==> src/rtl/ex_mem_register_if.sv <==
// ---------------------------------------------------------------------------
// ExMemRegisterIf
// Handshake bus between the EX stage, the EX/MEM pipeline register and the
// MEM stage.
//   in_*  : EX-side valid/ready handshake plus the EX results and controls
//   out_* : MEM-side valid/ready handshake plus the registered copy for MEM
// The register itself connects through the slave modport; the environment
// (EX driver on one side, MEM consumer on the other) uses the master modport.
// ---------------------------------------------------------------------------
interface ex_mem_register_if;

    // EX side
    logic        in_valid;
    logic        in_ready;
    logic [63:0] in_alu_result;
    logic [63:0] in_write_data;
    logic [63:0] in_branch_target;
    logic        in_zero;
    logic        in_not_zero;
    logic        in_MemWrite;
    logic        in_MemRead;
    logic        in_Branch;
    logic        in_Uncondbranch;
    logic        in_MemtoReg;
    logic        in_RegWrite;
    logic [4:0]  in_rd;

    // MEM side
    logic        out_valid;
    logic        out_ready;
    logic [63:0] out_alu_result;
    logic [63:0] out_write_data;
    logic [63:0] out_branch_target;
    logic        out_zero;
    logic        out_not_zero;
    logic        out_MemWrite;
    logic        out_MemRead;
    logic        out_Branch;
    logic        out_Uncondbranch;
    logic        out_MemtoReg;
    logic        out_RegWrite;
    logic [4:0]  out_rd;

    // The pipeline register: consumes EX results, produces the MEM copy
    modport slave (
        input  in_valid, in_alu_result, in_write_data, in_branch_target,
               in_zero, in_not_zero, in_MemWrite, in_MemRead, in_Branch,
               in_Uncondbranch, in_MemtoReg, in_RegWrite, in_rd,
               out_ready,
        output in_ready,
               out_valid, out_alu_result, out_write_data, out_branch_target,
               out_zero, out_not_zero, out_MemWrite, out_MemRead, out_Branch,
               out_Uncondbranch, out_MemtoReg, out_RegWrite, out_rd
    );

    // The surrounding pipeline: drives EX results and MEM's ready
    modport master (
        output in_valid, in_alu_result, in_write_data, in_branch_target,
               in_zero, in_not_zero, in_MemWrite, in_MemRead, in_Branch,
               in_Uncondbranch, in_MemtoReg, in_RegWrite, in_rd,
               out_ready,
        input  in_ready,
               out_valid, out_alu_result, out_write_data, out_branch_target,
               out_zero, out_not_zero, out_MemWrite, out_MemRead, out_Branch,
               out_Uncondbranch, out_MemtoReg, out_RegWrite, out_rd
    );

endinterface

==> src/rtl/ex_mem_register.sv <==
// ---------------------------------------------------------------------------
// ex_mem_register
// EX/MEM pipeline register built as a two-entry skid buffer. The main entry
// drives the MEM-side outputs; the skid entry catches one instruction that EX
// handed over while MEM was stalled, so in_ready can come straight from the
// state register instead of combinationally from out_ready.
// Ports:
//   clock       rising-edge clock
//   reset_n     asynchronous active-low reset
//   flush       squash held and incoming entries (taken branch)
//   bus         ex_mem_register_if.slave - EX/MEM handshakes and payload
//   stall_count cycles in which MEM held a valid entry but was not ready
// ---------------------------------------------------------------------------
module ex_mem_register (
    input  logic                      clock,
    input  logic                      reset_n,
    input  logic                      flush,
    ex_mem_register_if.slave          bus,
    output logic [31:0]               stall_count
);

    typedef enum logic [1:0] {
        EMPTY = 2'd0,
        FULL  = 2'd1,
        SKID  = 2'd2
    } state_t;

    typedef struct packed {
        logic [63:0] aluResult;
        logic [63:0] writeData;
        logic [63:0] branchTarget;
        logic        zero;
        logic        notZero;
        logic        memWrite;
        logic        memRead;
        logic        branch;
        logic        uncondBranch;
        logic        memtoReg;
        logic        regWrite;
        logic [4:0]  rd;
    } entry_t;

    state_t      state_q;
    entry_t      main_q;
    entry_t      skid_q;
    logic [31:0] stallCount_q;
    logic [31:0] stallCount_d;
    entry_t      inEntry;
    logic        outValid;

    // Gather the EX-side payload into one entry so main/skid moves are whole
    assign inEntry = '{
        aluResult:    bus.in_alu_result,
        writeData:    bus.in_write_data,
        branchTarget: bus.in_branch_target,
        zero:         bus.in_zero,
        notZero:      bus.in_not_zero,
        memWrite:     bus.in_MemWrite,
        memRead:      bus.in_MemRead,
        branch:       bus.in_Branch,
        uncondBranch: bus.in_Uncondbranch,
        memtoReg:     bus.in_MemtoReg,
        regWrite:     bus.in_RegWrite,
        rd:           bus.in_rd
    };

    // Handshake flags are pure functions of the state register
    assign outValid     = (state_q != EMPTY);
    assign bus.out_valid = outValid;
    assign bus.in_ready  = (state_q != SKID);

    // Buffer control. Flush only returns to EMPTY; the main entry's data is
    // left in place so the data outputs keep their last value, while the
    // side-effecting controls are gated below. In SKID the input is ignored
    // because in_ready is already low.
    always_ff @(posedge clock or negedge reset_n) begin
        if (!reset_n) begin
            state_q <= EMPTY;
            main_q  <= '0;
            skid_q  <= '0;
        end else if (flush) begin
            state_q <= EMPTY;
        end else begin
            case (state_q)
                EMPTY: begin
                    if (bus.in_valid) begin
                        main_q  <= inEntry;
                        state_q <= FULL;
                    end
                end
                FULL: begin
                    if (bus.out_ready) begin
                        if (bus.in_valid) begin
                            main_q <= inEntry;
                        end else begin
                            state_q <= EMPTY;
                        end
                    end else if (bus.in_valid) begin
                        skid_q  <= inEntry;
                        state_q <= SKID;
                    end
                end
                SKID: begin
                    if (bus.out_ready) begin
                        main_q  <= skid_q;
                        state_q <= FULL;
                    end
                end
                default: begin
                    state_q <= EMPTY;
                end
            endcase
        end
    end

    // Stall counter wraps naturally and deliberately ignores flush
    always_comb begin
        stallCount_d = stallCount_q;
        if (outValid && !bus.out_ready) begin
            stallCount_d = stallCount_q + 32'd1;
        end
    end

    // Stall counter register
    always_ff @(posedge clock or negedge reset_n) begin
        if (!reset_n) begin
            stallCount_q <= '0;
        end else begin
            stallCount_q <= stallCount_d;
        end
    end

    assign stall_count = stallCount_q;

    // Data fields always show the main entry; controls that cause memory or
    // register-file side effects must be low whenever nothing valid is held
    assign bus.out_alu_result    = main_q.aluResult;
    assign bus.out_write_data    = main_q.writeData;
    assign bus.out_branch_target = main_q.branchTarget;
    assign bus.out_zero          = main_q.zero;
    assign bus.out_not_zero      = main_q.notZero;
    assign bus.out_MemtoReg      = main_q.memtoReg;
    assign bus.out_rd            = main_q.rd;
    assign bus.out_MemWrite      = main_q.memWrite     & outValid;
    assign bus.out_MemRead       = main_q.memRead      & outValid;
    assign bus.out_Branch        = main_q.branch       & outValid;
    assign bus.out_Uncondbranch  = main_q.uncondBranch & outValid;
    assign bus.out_RegWrite      = main_q.regWrite     & outValid;

endmodule

==> src/flat_wrapper.sv <==
// flat-port wrapper written by rule: the top's interface ports become plain ports
module ex_mem_register_flat 
  (clock, reset_n, flush, stall_count, bus_in_valid, bus_in_alu_result, bus_in_write_data, bus_in_branch_target, bus_in_zero, bus_in_not_zero, bus_in_MemWrite, bus_in_MemRead, bus_in_Branch, bus_in_Uncondbranch, bus_in_MemtoReg, bus_in_RegWrite, bus_in_rd, bus_out_ready, bus_in_ready, bus_out_valid, bus_out_alu_result, bus_out_write_data, bus_out_branch_target, bus_out_zero, bus_out_not_zero, bus_out_MemWrite, bus_out_MemRead, bus_out_Branch, bus_out_Uncondbranch, bus_out_MemtoReg, bus_out_RegWrite, bus_out_rd);
  ex_mem_register_if bus_i ();
  input  logic clock;
  input  logic reset_n;
  input  logic flush;
  output logic [31:0] stall_count;
  input wire logic [$bits(bus_i.in_valid)-1:0] bus_in_valid;
  input wire logic [$bits(bus_i.in_alu_result)-1:0] bus_in_alu_result;
  input wire logic [$bits(bus_i.in_write_data)-1:0] bus_in_write_data;
  input wire logic [$bits(bus_i.in_branch_target)-1:0] bus_in_branch_target;
  input wire logic [$bits(bus_i.in_zero)-1:0] bus_in_zero;
  input wire logic [$bits(bus_i.in_not_zero)-1:0] bus_in_not_zero;
  input wire logic [$bits(bus_i.in_MemWrite)-1:0] bus_in_MemWrite;
  input wire logic [$bits(bus_i.in_MemRead)-1:0] bus_in_MemRead;
  input wire logic [$bits(bus_i.in_Branch)-1:0] bus_in_Branch;
  input wire logic [$bits(bus_i.in_Uncondbranch)-1:0] bus_in_Uncondbranch;
  input wire logic [$bits(bus_i.in_MemtoReg)-1:0] bus_in_MemtoReg;
  input wire logic [$bits(bus_i.in_RegWrite)-1:0] bus_in_RegWrite;
  input wire logic [$bits(bus_i.in_rd)-1:0] bus_in_rd;
  input wire logic [$bits(bus_i.out_ready)-1:0] bus_out_ready;
  output wire logic [$bits(bus_i.in_ready)-1:0] bus_in_ready;
  output wire logic [$bits(bus_i.out_valid)-1:0] bus_out_valid;
  output wire logic [$bits(bus_i.out_alu_result)-1:0] bus_out_alu_result;
  output wire logic [$bits(bus_i.out_write_data)-1:0] bus_out_write_data;
  output wire logic [$bits(bus_i.out_branch_target)-1:0] bus_out_branch_target;
  output wire logic [$bits(bus_i.out_zero)-1:0] bus_out_zero;
  output wire logic [$bits(bus_i.out_not_zero)-1:0] bus_out_not_zero;
  output wire logic [$bits(bus_i.out_MemWrite)-1:0] bus_out_MemWrite;
  output wire logic [$bits(bus_i.out_MemRead)-1:0] bus_out_MemRead;
  output wire logic [$bits(bus_i.out_Branch)-1:0] bus_out_Branch;
  output wire logic [$bits(bus_i.out_Uncondbranch)-1:0] bus_out_Uncondbranch;
  output wire logic [$bits(bus_i.out_MemtoReg)-1:0] bus_out_MemtoReg;
  output wire logic [$bits(bus_i.out_RegWrite)-1:0] bus_out_RegWrite;
  output wire logic [$bits(bus_i.out_rd)-1:0] bus_out_rd;
  assign bus_i.in_valid = bus_in_valid;
  assign bus_i.in_alu_result = bus_in_alu_result;
  assign bus_i.in_write_data = bus_in_write_data;
  assign bus_i.in_branch_target = bus_in_branch_target;
  assign bus_i.in_zero = bus_in_zero;
  assign bus_i.in_not_zero = bus_in_not_zero;
  assign bus_i.in_MemWrite = bus_in_MemWrite;
  assign bus_i.in_MemRead = bus_in_MemRead;
  assign bus_i.in_Branch = bus_in_Branch;
  assign bus_i.in_Uncondbranch = bus_in_Uncondbranch;
  assign bus_i.in_MemtoReg = bus_in_MemtoReg;
  assign bus_i.in_RegWrite = bus_in_RegWrite;
  assign bus_i.in_rd = bus_in_rd;
  assign bus_i.out_ready = bus_out_ready;
  assign bus_in_ready = bus_i.in_ready;
  assign bus_out_valid = bus_i.out_valid;
  assign bus_out_alu_result = bus_i.out_alu_result;
  assign bus_out_write_data = bus_i.out_write_data;
  assign bus_out_branch_target = bus_i.out_branch_target;
  assign bus_out_zero = bus_i.out_zero;
  assign bus_out_not_zero = bus_i.out_not_zero;
  assign bus_out_MemWrite = bus_i.out_MemWrite;
  assign bus_out_MemRead = bus_i.out_MemRead;
  assign bus_out_Branch = bus_i.out_Branch;
  assign bus_out_Uncondbranch = bus_i.out_Uncondbranch;
  assign bus_out_MemtoReg = bus_i.out_MemtoReg;
  assign bus_out_RegWrite = bus_i.out_RegWrite;
  assign bus_out_rd = bus_i.out_rd;
  ex_mem_register u_core (.clock(clock), .reset_n(reset_n), .flush(flush), .bus(bus_i), .stall_count(stall_count));
endmodule
==> config.mk <==
export PLATFORM = ihp-sg13g2
export DESIGN_NAME = ex_mem_register_flat
export DESIGN_NICKNAME = d
export VERILOG_FILES = /design/src/rtl/ex_mem_register_if.sv /design/src/rtl/ex_mem_register.sv /design/src/flat_wrapper.sv
export SDC_FILE = /design/constraint.sdc
export NUM_CORES = 1
export LEC_CHECK = 0
export ABC_AREA = 1
export ABC_CLOCK_PERIOD_IN_PS = 1600
export BUFFER_PORTS_ARGS = -buffer_cell sg13g2_buf_2
export CORE_MARGIN = 20
export CORE_UTILIZATION = 25
export CTS_BUF_LIST = sg13g2_buf_4 sg13g2_buf_8 sg13g2_buf_16
export CTS_CLUSTER_DIAMETER = 40
export DETAILED_ROUTE_END_ITERATION = 10
export PLACE_DENSITY_LB_ADDON = 0.1
export SLEW_MARGIN = 25
export SYNTH_ARGS = -nofsm -noshare
export SYNTH_HDL_FRONTEND = slang
export SYNTH_SLANG_ARGS = --single-unit
export TNS_END_PERCENT = 10
==> constraint.sdc <==
create_clock -name clock -period 1.6 [get_ports clock]
set_input_delay 0.16 -clock clock [delete_from_list [all_inputs] [get_ports clock]]
set_output_delay 0.16 -clock clock [all_outputs]
set_load 0.01 [all_outputs]
==> out/metrics.cfg, run 1 <==
[timing]
finalSetupViolCount=0
fin_hold_ws_ns=0.2128
worst_slack_ns=0.1613
tightest_slew_ns=0.2560
fmax_mhz=695.1
hold_violations=0
slew_headroom_pct=89.79
finalCritPeriodShare_pct=89.92
fin_worst_skew_ns=0.009721
setup_tns_ns=0
fanout_violations=1
slew_viol_final=0
fin_crit_ns=1.439

[synth]
syn_area_sq_um=36530
synth.distinct_cells=20
synth.top_cells.by_area=dfrbpq_1 (60%), a21oi_1 (15%), nor2_1 (12%)
synth.top_cells.by_count=nor2_1 (594), a21oi_1 (588), dfrbpq_1 (444)
netlist.top_cell.by_area=dfrbpq_1
synthCells=2338
ys_seq_area_share_pct=59.54
ys.flop_type=dfrbpq_1
syn-num-nets=2548
ys_ff_latch=444
yosysWarnings=1
avgSynthCellArea_sq_um=15.63
synth_top_area_share_pct=59.54
synth.most_common_cell=nor2_1

[setup_path]
crit_chain=nand2_1 > nor2b_1 > nand3_1 > buf_4 > nor3_2 > nand4_1 > nor3_2 > buf_1 > nand2_1 > xnor2_1
critPathMaxStageDelay_ns=0.21
path_delay_family=simple AND/OR/NAND/NOR gates
critPathCaptureType=flop
crit_fanout=5
path_buf_inv=2
startpoint_type=flop
arrival_ns=1.71
worstPathRequired_ns=1.87
critPathKind=reg -> reg
slowest_stage=dfrbpq_1

[pwr]
power_mw=47.05
power_density_nw_per_um2=882.8
power_leakage_nw=6159
ir_drop_mv=16.91

[global_routing]
grt_pass1_wl_mm=138.4
antenna_found_initial=0
grt_usage_pct=6.678
grt_pass1_vias=18883
grt_max_degree=17
grt-ovfl-total=0

[clock_network]
cts-buffers-inserted=169
clk_latency_ns=0.40
cts_buffer_depth=4
htreeDepth=5
cts_root_buf=buf_16
clock_sinks=444
cts_tree=done
clkTransAtPathRegs_ns=0.02

[routing]
drt_wl_total_mm=92.77
drt_iter0_drc=434
drt-pass1-iter-count=4
vias=17096
ant_nets=0
metal2_length_mm=46.58
route.detailed.drc=0
wl_per_cell_um=28.66
wl_metal3_mm=45.89
wl_metal4_um=305
vias_per_cell=5.281

[die]
core_area_sq_um=144400
rows=100
start_util_pct=25.30
dieArea_sq_um=178300
tapCellCount=0
die_h_um=422.3
die_w_um=422.3
boundaryPins=449

[placed_design]
placed_area_sq_um=41020
dp_cells=2769
hpwl_mm=72.74
place_congestion=0.5524
dpl_worst_slack_ns=-0.002354
io_buffer_count=448

[cells_and_area]
final_util_pct=36.90
syn2layout_area_growth_pct=45.87
fin_area_sq_um=53290
layout.nets=3362
drive_above_1_share_pct=23.63
instances_no_fill=3237
diodes=0

[run]
cap_violations=0

[outcome]
failed_checks=fanout limit
status=finished with violations

[min_path]
hold_path.class=in -> reg

cell type report:
cell class,count,area (sq um)
fill,9128,91130
timing repair buffer,981,10390
sequential,444,21750
multi-input combinational,1329,11080
inverter,227,1236
clock inverter,62,401.0
clock buffer,194,8430
state kept, by name (all words and copies together), names as in the netlist:
name and flops:
u_core.state_q 2, u_core.bus.out_branch_target 64, u_core.stall_count 32, u_core.skid_q 205, u_core.bus.out_write_data 64, u_core.bus.out_zero 1, u_core.main_q 5, u_core.bus.out_rd 5
u_core.bus.out_MemtoReg 1, u_core.bus.out_not_zero 1, u_core.bus.out_alu_result 64
path summary, 6_finish.rpt:
path / start / end / slack [ns] / cells past startpoint
setup reg to reg: u_core.stall_count[1] / u_core.stall_count[24] / 0.16 / 10
setup / recovery: u_core.stall_count[1] / u_core.stall_count[24] / 0.16 / 10
max in group asynchronous: reset_n / u_core.skid_q[177] / 0.81 / 4
hold reg to reg: u_core.stall_count[31] / u_core.stall_count[31] / 0.28 / 1
min in group asynchronous: reset_n / u_core.skid_q[170] / 0.22 / 2
hold / removal: bus_in_valid / u_core.state_q[0] / 0.21 / 5
metal layers:
metal,share of wire [%],track usage [%],vias up
Metal5,0,0,-
Metal4,0.33,0.009368,0
Metal3,49,12.12,62
Metal2,50,14.79,7649
Metal1,-,-,9385
power breakdown:
group | total (mW) | internal, mW | switching (mW)
Combinational | 4.83 | 2.20 | 2.63
Sequential | 19.6 | 18.7 | 0.839
Clock | 22.6 | 17.0 | 5.67
Total | 47.0 | 37.9 | 9.14
cell families after synthesis:
| logic type | share of synthesized area (%) |
|---|---|
| and+or+nand+nor | 13.74 |
| AOI/OAI and AO/OA | 15.56 |
| buffers and inverters | 10.14 |
| DFF | 59.54 |
| xor gates and xnor gates | 1.033 |
timing repair:
| item | 4_1_cts | 5_1_grt |
|---|---|---|
| setup endpoints to repair | 5 | 25 |
| hold endpoints to repair | 414 | 0 |
| hold buffers | 207 | 0 |
| gates resized for setup | 5 | 1 |
| gates cloned | 0 | 0 |
| pin swaps | 2 | 3 |
| setup buffers | 3 | 2 |
placed cells by master, fill, tap and decap left out:
cell | synthesis | layout
buf_2 | 0 | 505
inv_4 | 0 | 4
nand3b_1 | 1 | 1
a221oi_1 | 1 | 1
dfrbpq_1 | 444 | 444
nand4_1 | 4 | 4
inv_2 | 0 | 23
nand3_1 | 12 | 12
buf_8 | 0 | 39
buf_16 | 0 | 178
xnor2_1 | 18 | 18
nor2b_1 | 7 | 7
inv_1 | 227 | 262
and3_1 | 3 | 3
nand2_1 | 48 | 47
nor2_1 | 594 | 594
xor2_1 | 8 | 8
nor4_1 | 1 | 1
nor2_2 | 2 | 2
a21oi_1 | 588 | 588
buf_1 | 336 | 235
nand2_2 | 0 | 1
buf_4 | 2 | 11
o21ai_1 | 37 | 37
nor3_1 | 3 | 3
nor3_2 | 2 | 2
dlygate4sd3_1 | 0 | 207
worst min-delay path, cell delays in order:
cell and delay [ns]:
buf_2 0.08, nand2_1 0.09, a21oi_1 0.06, nand3b_1 0.11, o21ai_1 0.07
(Power assumes the default switching activity.)
==> inputs of run 2 (changes only) <==
- ABC_CLOCK_PERIOD_IN_PS: 1600 -> 1310
- clock period: 1.6 -> 1.31 ns (I/O delays scaled with it)
==> out/metrics.cfg, run 2 (synthesis gave the netlist of run 1 again) <==
[outcome]
status=finished with violations
failed_checks=fanout limit, setup timing

[routing]
metal2_length_mm=48.17  ; +3.4%
drt_iter0_drc=528  ; +22%
drt-pass1-iter-count=4  ; unchanged
drt_wl_total_mm=93.40  ; +0.68%
vias=17427  ; +1.9%
wl_metal4_um=295  ; -3.3%
ant_nets=0  ; unchanged
route.detailed.drc=0  ; unchanged
wl_per_cell_um=28.14  ; -1.8%
vias_per_cell=5.251  ; -0.58%
wl_metal3_mm=44.94  ; -2.1%

[die]
dieArea_sq_um=178300  ; unchanged
tapCellCount=0  ; unchanged
core_area_sq_um=144400  ; unchanged
rows=100  ; unchanged
die_h_um=422.3  ; unchanged
boundaryPins=449  ; unchanged
die_w_um=422.3  ; unchanged
start_util_pct=25.30  ; unchanged

[run]
cap_violations=0  ; unchanged

[setup_path]
cpMostUsedCell=buf_2
path_delay_family=buffers and inverters
slowest_stage=dfrbpq_2
critPathMaxStageDelay_ns=0.19  ; -0.02 ns
critPathKind=reg -> reg
critical_path_depth=11  ; +1
critPathCaptureType=flop
path_buf_inv=7  ; +5
crit_fanout=7  ; +2
crit_chain=nor2_2 > buf_1 > inv_2 > a221oi_1 > buf_2 > buf_8 > buf_8 > buf_2 > buf_2 > nor2_1 > a21oi_1
arrival_ns=1.59  ; -0.12 ns
worstPathRequired_ns=1.57  ; -0.30 ns
startpoint_type=flop
worst_r2r_path_depth=11  ; +1

[clock_network]
clk_latency_ns=0.40  ; about the same
cts_buffer_depth=4  ; unchanged
htreeDepth=5  ; unchanged
clkTransAtPathRegs_ns=0.02  ; about the same
clock_sinks=444  ; unchanged
cts_root_buf=buf_16
cts_tree=done
cts-buffers-inserted=170  ; +0.59%

[global_routing]
grt_pass1_vias=19283  ; +2.1%
grt-ovfl-total=0  ; unchanged
grt_usage_pct=6.715  ; +0.038 points
grt_pass1_wl_mm=139.9  ; +1.1%
antenna_found_initial=0  ; unchanged
grt_max_degree=17  ; unchanged

[pwr]
power_density_nw_per_um2=1049  ; +19%
power_leakage_nw=6066  ; -1.5%
sw_frac_of_total_pct=19.50  ; +0.064 points
p_seq_share_pct=41.2  ; -0.4 points
combPwrFrac_pct=11.0  ; +0.7 points
ir_drop_mv=11.99  ; -29%
power.share.clock_pct=47.8  ; -0.3 points
power.net_switching_mw=11.33  ; +24%
intPower_mw=46.76  ; +23%

[timing]
slew_viol_final=0  ; unchanged
tightest_slew_ns=0.2443  ; -0.01177 ns
fmax_mhz=748.5  ; +7.7%
fanout_violations=1  ; unchanged
worst_slack_ns=-0.02593  ; -0.1873 ns
slew_headroom_pct=90.26  ; +0.47 points
fin_hold_ws_ns=0.1226  ; -0.09013 ns
hold_violations=0  ; unchanged
rsz0062_at_grt=true
fin_crit_ns=1.336  ; -0.1027 ns
finalSetupViolCount=13  ; +13
finalCritPeriodShare_pct=102.0  ; +12 points
setup_tns_ns=-0.1394  ; -0.1394 ns
fin_worst_skew_ns=0.01281  ; +0.003090 ns

[cells_and_area]
final_cell_mix=a21oi_1 (573), nor2_1 (571), buf_2 (522)
regMostFlops=u_core.skid_q
diodes=0  ; unchanged
largest_reg_flops=205  ; unchanged
drive_above_1_share_pct=26.85  ; +3.2 points
final_util_pct=38.35  ; +1.4 points
syn2layout_area_growth_pct=51.58
final_common_cell=a21oi_1
layout.nets=3444  ; +2.4%

[placed_design]
hpwl_mm=73.45  ; +0.97%
place_congestion=0.5575  ; +0.92%
io_buffer_count=448  ; unchanged

[min_path]
hold_path.class=in -> async

==> run 2: cell types whose count changed in the layout (fill, tap and decap cells not counted), moves of 3 or more <==
cell | before | now
buf_16 | 178 | 194
nor2_2 | 2 | 25
buf_4 | 11 | 25
nor2_1 | 594 | 571
inv_1 | 262 | 259
a21oi_2 | 0 | 15
buf_8 | 39 | 73
a21oi_1 | 588 | 573
buf_2 | 505 | 522
==> run 2: worst paths after layout <==
kind                                        start                       endpoint  slack, ns
min reg2reg                u_core.stall_count[31]         u_core.stall_count[31]       0.28
max reg2reg                     u_core.state_q[1]  u_core.bus.out_alu_result[38]      -0.03
min                                       reset_n               u_core.skid_q[9]       0.12
max                             u_core.state_q[1]  u_core.bus.out_alu_result[38]      -0.03
max in group asynchronous                 reset_n  u_core.bus.out_write_data[27]       0.59
min in group clock                   bus_in_valid              u_core.state_q[0]       0.22
==> run 2: cell type report <==
type	count	area [sq um]
fillers	9048	89050
flip-flops and latches	444	21750
repair buffers	1062	12240
multi-input cells	1329	11270
clock buffers	196	8477
inverters	227	1237
clock inverters	61	401.0
==> run 2: routing by layer <==
metal	track usage, %	vias up	share of wire, %
Metal5	0	-	0
Metal1	-	9583	-
Metal2	15.38	7795	52
Metal4	0	0	0.32
Metal3	11.78	49	48
==> run 2: timing repair <==
action	in CTS	in global routing
setup buffers	7	5
endpoints found under the setup margin	295	290
hold endpoints to repair	411	0
pin swaps	4	3
gates cloned	0	0
hold buffers	207	0
gates resized for setup	34	123
==> run 2: power groups by stage <==
stage | Sequential (mW) | Clock, mW | Combinational, mW
floorplan | 23.6 | 0 | 3.37
global placement | 24.0 | 0 | 5.83
detailed placement | 24.0 | 0 | 5.85
CTS | 24.0 | 28.0 | 6.35
global route | 24.2 | 28.8 | 7.23
finish | 23.9 | 27.8 | 6.41
==> run 2: stage by stage <==
| step | total power [mW] | cells | instance area, sq um | worst slack [ns] |
|---|---|---|---|---|
| 4_1_cts | 58.34 | 3314 | 54570 | -0.1152 |
| 5_1_grt | 60.24 | 3319 | 55380 | -0.1744 |
| 3_3_place_gp | 29.84 | 2842 | 42050 | -0.1802 |
| 6_report | 58.09 | 3319 | 55380 | -0.02593 |
| 2_1_floorplan | 26.98 | 2338 | 36530 | -0.1022 |
| 3_5_place_dp | 29.87 | 2844 | 42060 | -0.2399 |
==> inputs of run 3 (changes only) <==
- BUFFER_PORTS_ARGS: -buffer_cell sg13g2_buf_2 -> default
- DONT_BUFFER_PORTS: default -> 1
- REMOVE_ABC_BUFFERS: default -> 1
==> out/metrics.cfg, run 3 (synthesis gave the netlist of run 1 again) <==
[routing]
drt_iter0_drc=520  ; -1.5%
vias=15803  ; -9.3%
ant_nets=0  ; unchanged
route.detailed.drc=0  ; unchanged
wl_per_cell_um=31.02  ; +10%
drt_wl_total_mm=86.63  ; -7.3%
wl_metal3_mm=39.91  ; -11%
metal2_length_mm=46.05  ; -4.4%
drt-pass1-iter-count=4  ; unchanged
vias_per_cell=5.658  ; +7.8%
wl_metal4_um=672  ; +130%

[setup_path]
critPathKind=reg -> reg
crit_fanout=7  ; unchanged
worstPathRequired_ns=1.58  ; about the same
arrival_ns=1.57  ; -0.02 ns
critPathCaptureType=flop
startpoint_type=flop
rrSetupSlack_ns=0.01  ; +0.04 ns

[clock_network]
clk_latency_ns=0.39  ; about the same
cts-buffers-inserted=168  ; -1.2%
cts_buffer_depth=4  ; unchanged
clkTransAtPathRegs_ns=0.02  ; about the same
cts_root_buf=buf_16
clock_sinks=444  ; unchanged
cts_tree=done
htreeDepth=5  ; unchanged

[timing]
finalCritPeriodShare_pct=99.05  ; -2.9 points
rsz0062_at_grt=true
fin_crit_ns=1.298  ; -0.03838 ns
fmax_mhz=770.7  ; +3.0%
slew_viol_final=0  ; unchanged
hold_violations=0  ; unchanged
tightest_slew_ns=0.8794  ; +0.6351 ns
fanout_violations=5  ; +4
slew_headroom_pct=64.93  ; -25 points
finalSetupViolCount=0  ; -13
fin_worst_skew_ns=0.01011  ; -0.002704 ns

[pwr]
power.net_switching_mw=10.89  ; -3.9%
sw_frac_of_total_pct=19.18  ; -0.32 points
power_leakage_nw=6301  ; +3.9%
combPwrFrac_pct=8.0  ; -3.0 points
p_seq_share_pct=43.2  ; +2.0 points
power_mw=56.79  ; -2.2%
power.share.clock_pct=48.8  ; +1.0 points
power_density_nw_per_um2=1108  ; +5.6%
intPower_mw=45.89  ; -1.9%
ir_drop_mv=13.41  ; +12%

[cells_and_area]
fin_area_sq_um=51260  ; -7.4%
final_cell_mix=a21oi_1 (571), nor2_1 (568), dfrbpq_1 (443)
layout.nets=2920  ; -15%
largest_reg_flops=205  ; unchanged
drive_above_1_share_pct=16.29  ; -11 points
nFillCells=9115  ; +0.74%
final_common_cell=a21oi_1
syn2layout_area_growth_pct=40.31
diodes=0  ; unchanged
regMostFlops=u_core.skid_q
instances_no_fill=2793  ; -16%

[die]
die_h_um=422.3  ; unchanged
dieArea_sq_um=178300  ; unchanged
tapCellCount=0  ; unchanged
core_area_sq_um=144400  ; unchanged
die_w_um=422.3  ; unchanged
rows=100  ; unchanged
start_util_pct=25.30  ; unchanged
boundaryPins=449  ; unchanged

[placed_design]
hpwl_mm=62.71  ; -15%
io_buffer_count=0  ; -100%
placed_area_sq_um=37620  ; -11%
dp_cells=2319  ; -18%
place_congestion=0.5359  ; -3.9%

[global_routing]
grt-ovfl-total=0  ; unchanged
grt_usage_pct=6.192  ; -0.52 points
antenna_found_initial=0  ; unchanged
grt_pass1_wl_mm=127.9  ; -8.6%
grt_max_degree=439  ; +422
grt_pass1_vias=17249  ; -11%

[outcome]
status=finished with violations
failed_checks=fanout limit

[run]
cap_violations=0  ; unchanged

[min_path]
hold_path.class=in -> async

-- run 3: worst max-delay path, cell delays in order, from the launching register on --
cell      delay (ns)
dfrbpq_1        0.19
nand2_2         0.06
nor2b_2         0.05
nand3_1         0.14
nor3_2          0.12
nand4_1         0.11
buf_2           0.11
nor3_2          0.09
buf_8           0.11
nand3_1         0.10
xnor2_1         0.11
-- run 3: per-stage QoR --
step	setup TNS, ns	setup slack [ns]	hold slack, ns	util (%)
after floorplan	-5827.05	-18.91	0.2280	-
after global placement	-14.84	-0.1425	0.2483	26.02
after detailed placement	-25.35	-0.2183	0.2500	26.05
after CTS	-0.1241	-0.04408	0.01276	34.90
after global routing	-14.48	-0.1476	0.03660	35.49
final	0	0.01245	0.09054	35.49
-- run 3: path summary, 6_finish.rpt --
check                                 startpoint                             to  depth (start not counted)
max                        u_core.stall_count[1]         u_core.stall_count[26]                         10
min                                      reset_n             u_core.skid_q[170]                          1
max reg2reg                u_core.stall_count[1]         u_core.stall_count[26]                         10
min reg2reg                   u_core.skid_q[165]             u_core.skid_q[165]                          2
max in group asynchronous                reset_n             u_core.skid_q[201]                          1
min in group clock                         flush  u_core.bus.out_alu_result[53]                          4
-- run 3: final cells by class --
cell class / instances / area (sq um) / share of cell area, %
clock buffer: 196 / 8499 / 16.58
clock inverter: 57 / 353.8 / 0.6902
inverter: 227 / 1250 / 2.439
multi-input combinational: 1329 / 11310 / 22.07
sequential: 444 / 21750 / 42.44
timing repair buffer: 540 / 8094 / 15.79
-- run 3: power by group through the flow --
stage,Combinational (mW),Sequential [mW],Clock (mW)
after floorplan,3.46,24.2,0
after global placement,3.53,24.7,0
after detailed placement,3.61,24.7,0
after CTS,4.21,24.7,28.0
after global routing,5.21,24.9,28.7
final,4.54,24.5,27.7
-- run 3: metal layers --
metal	global-route usage (%)	vias to the layer above	share of wire (%)
Metal3	10.51	82	46
Metal1	-	8522	-
Metal2	14.55	7199	53
Metal4	0.07026	0	0.78
Metal5	0	-	0
-- run 3: what timing repair did --
item,4_1_cts,5_1_grt
cloned,0,1
hold buffers,208,1
setup buffers,12,1
hold endpoints to repair,423,11
setup endpoints to repair,281,455
pin swaps,3,4
gates resized for setup,54,138
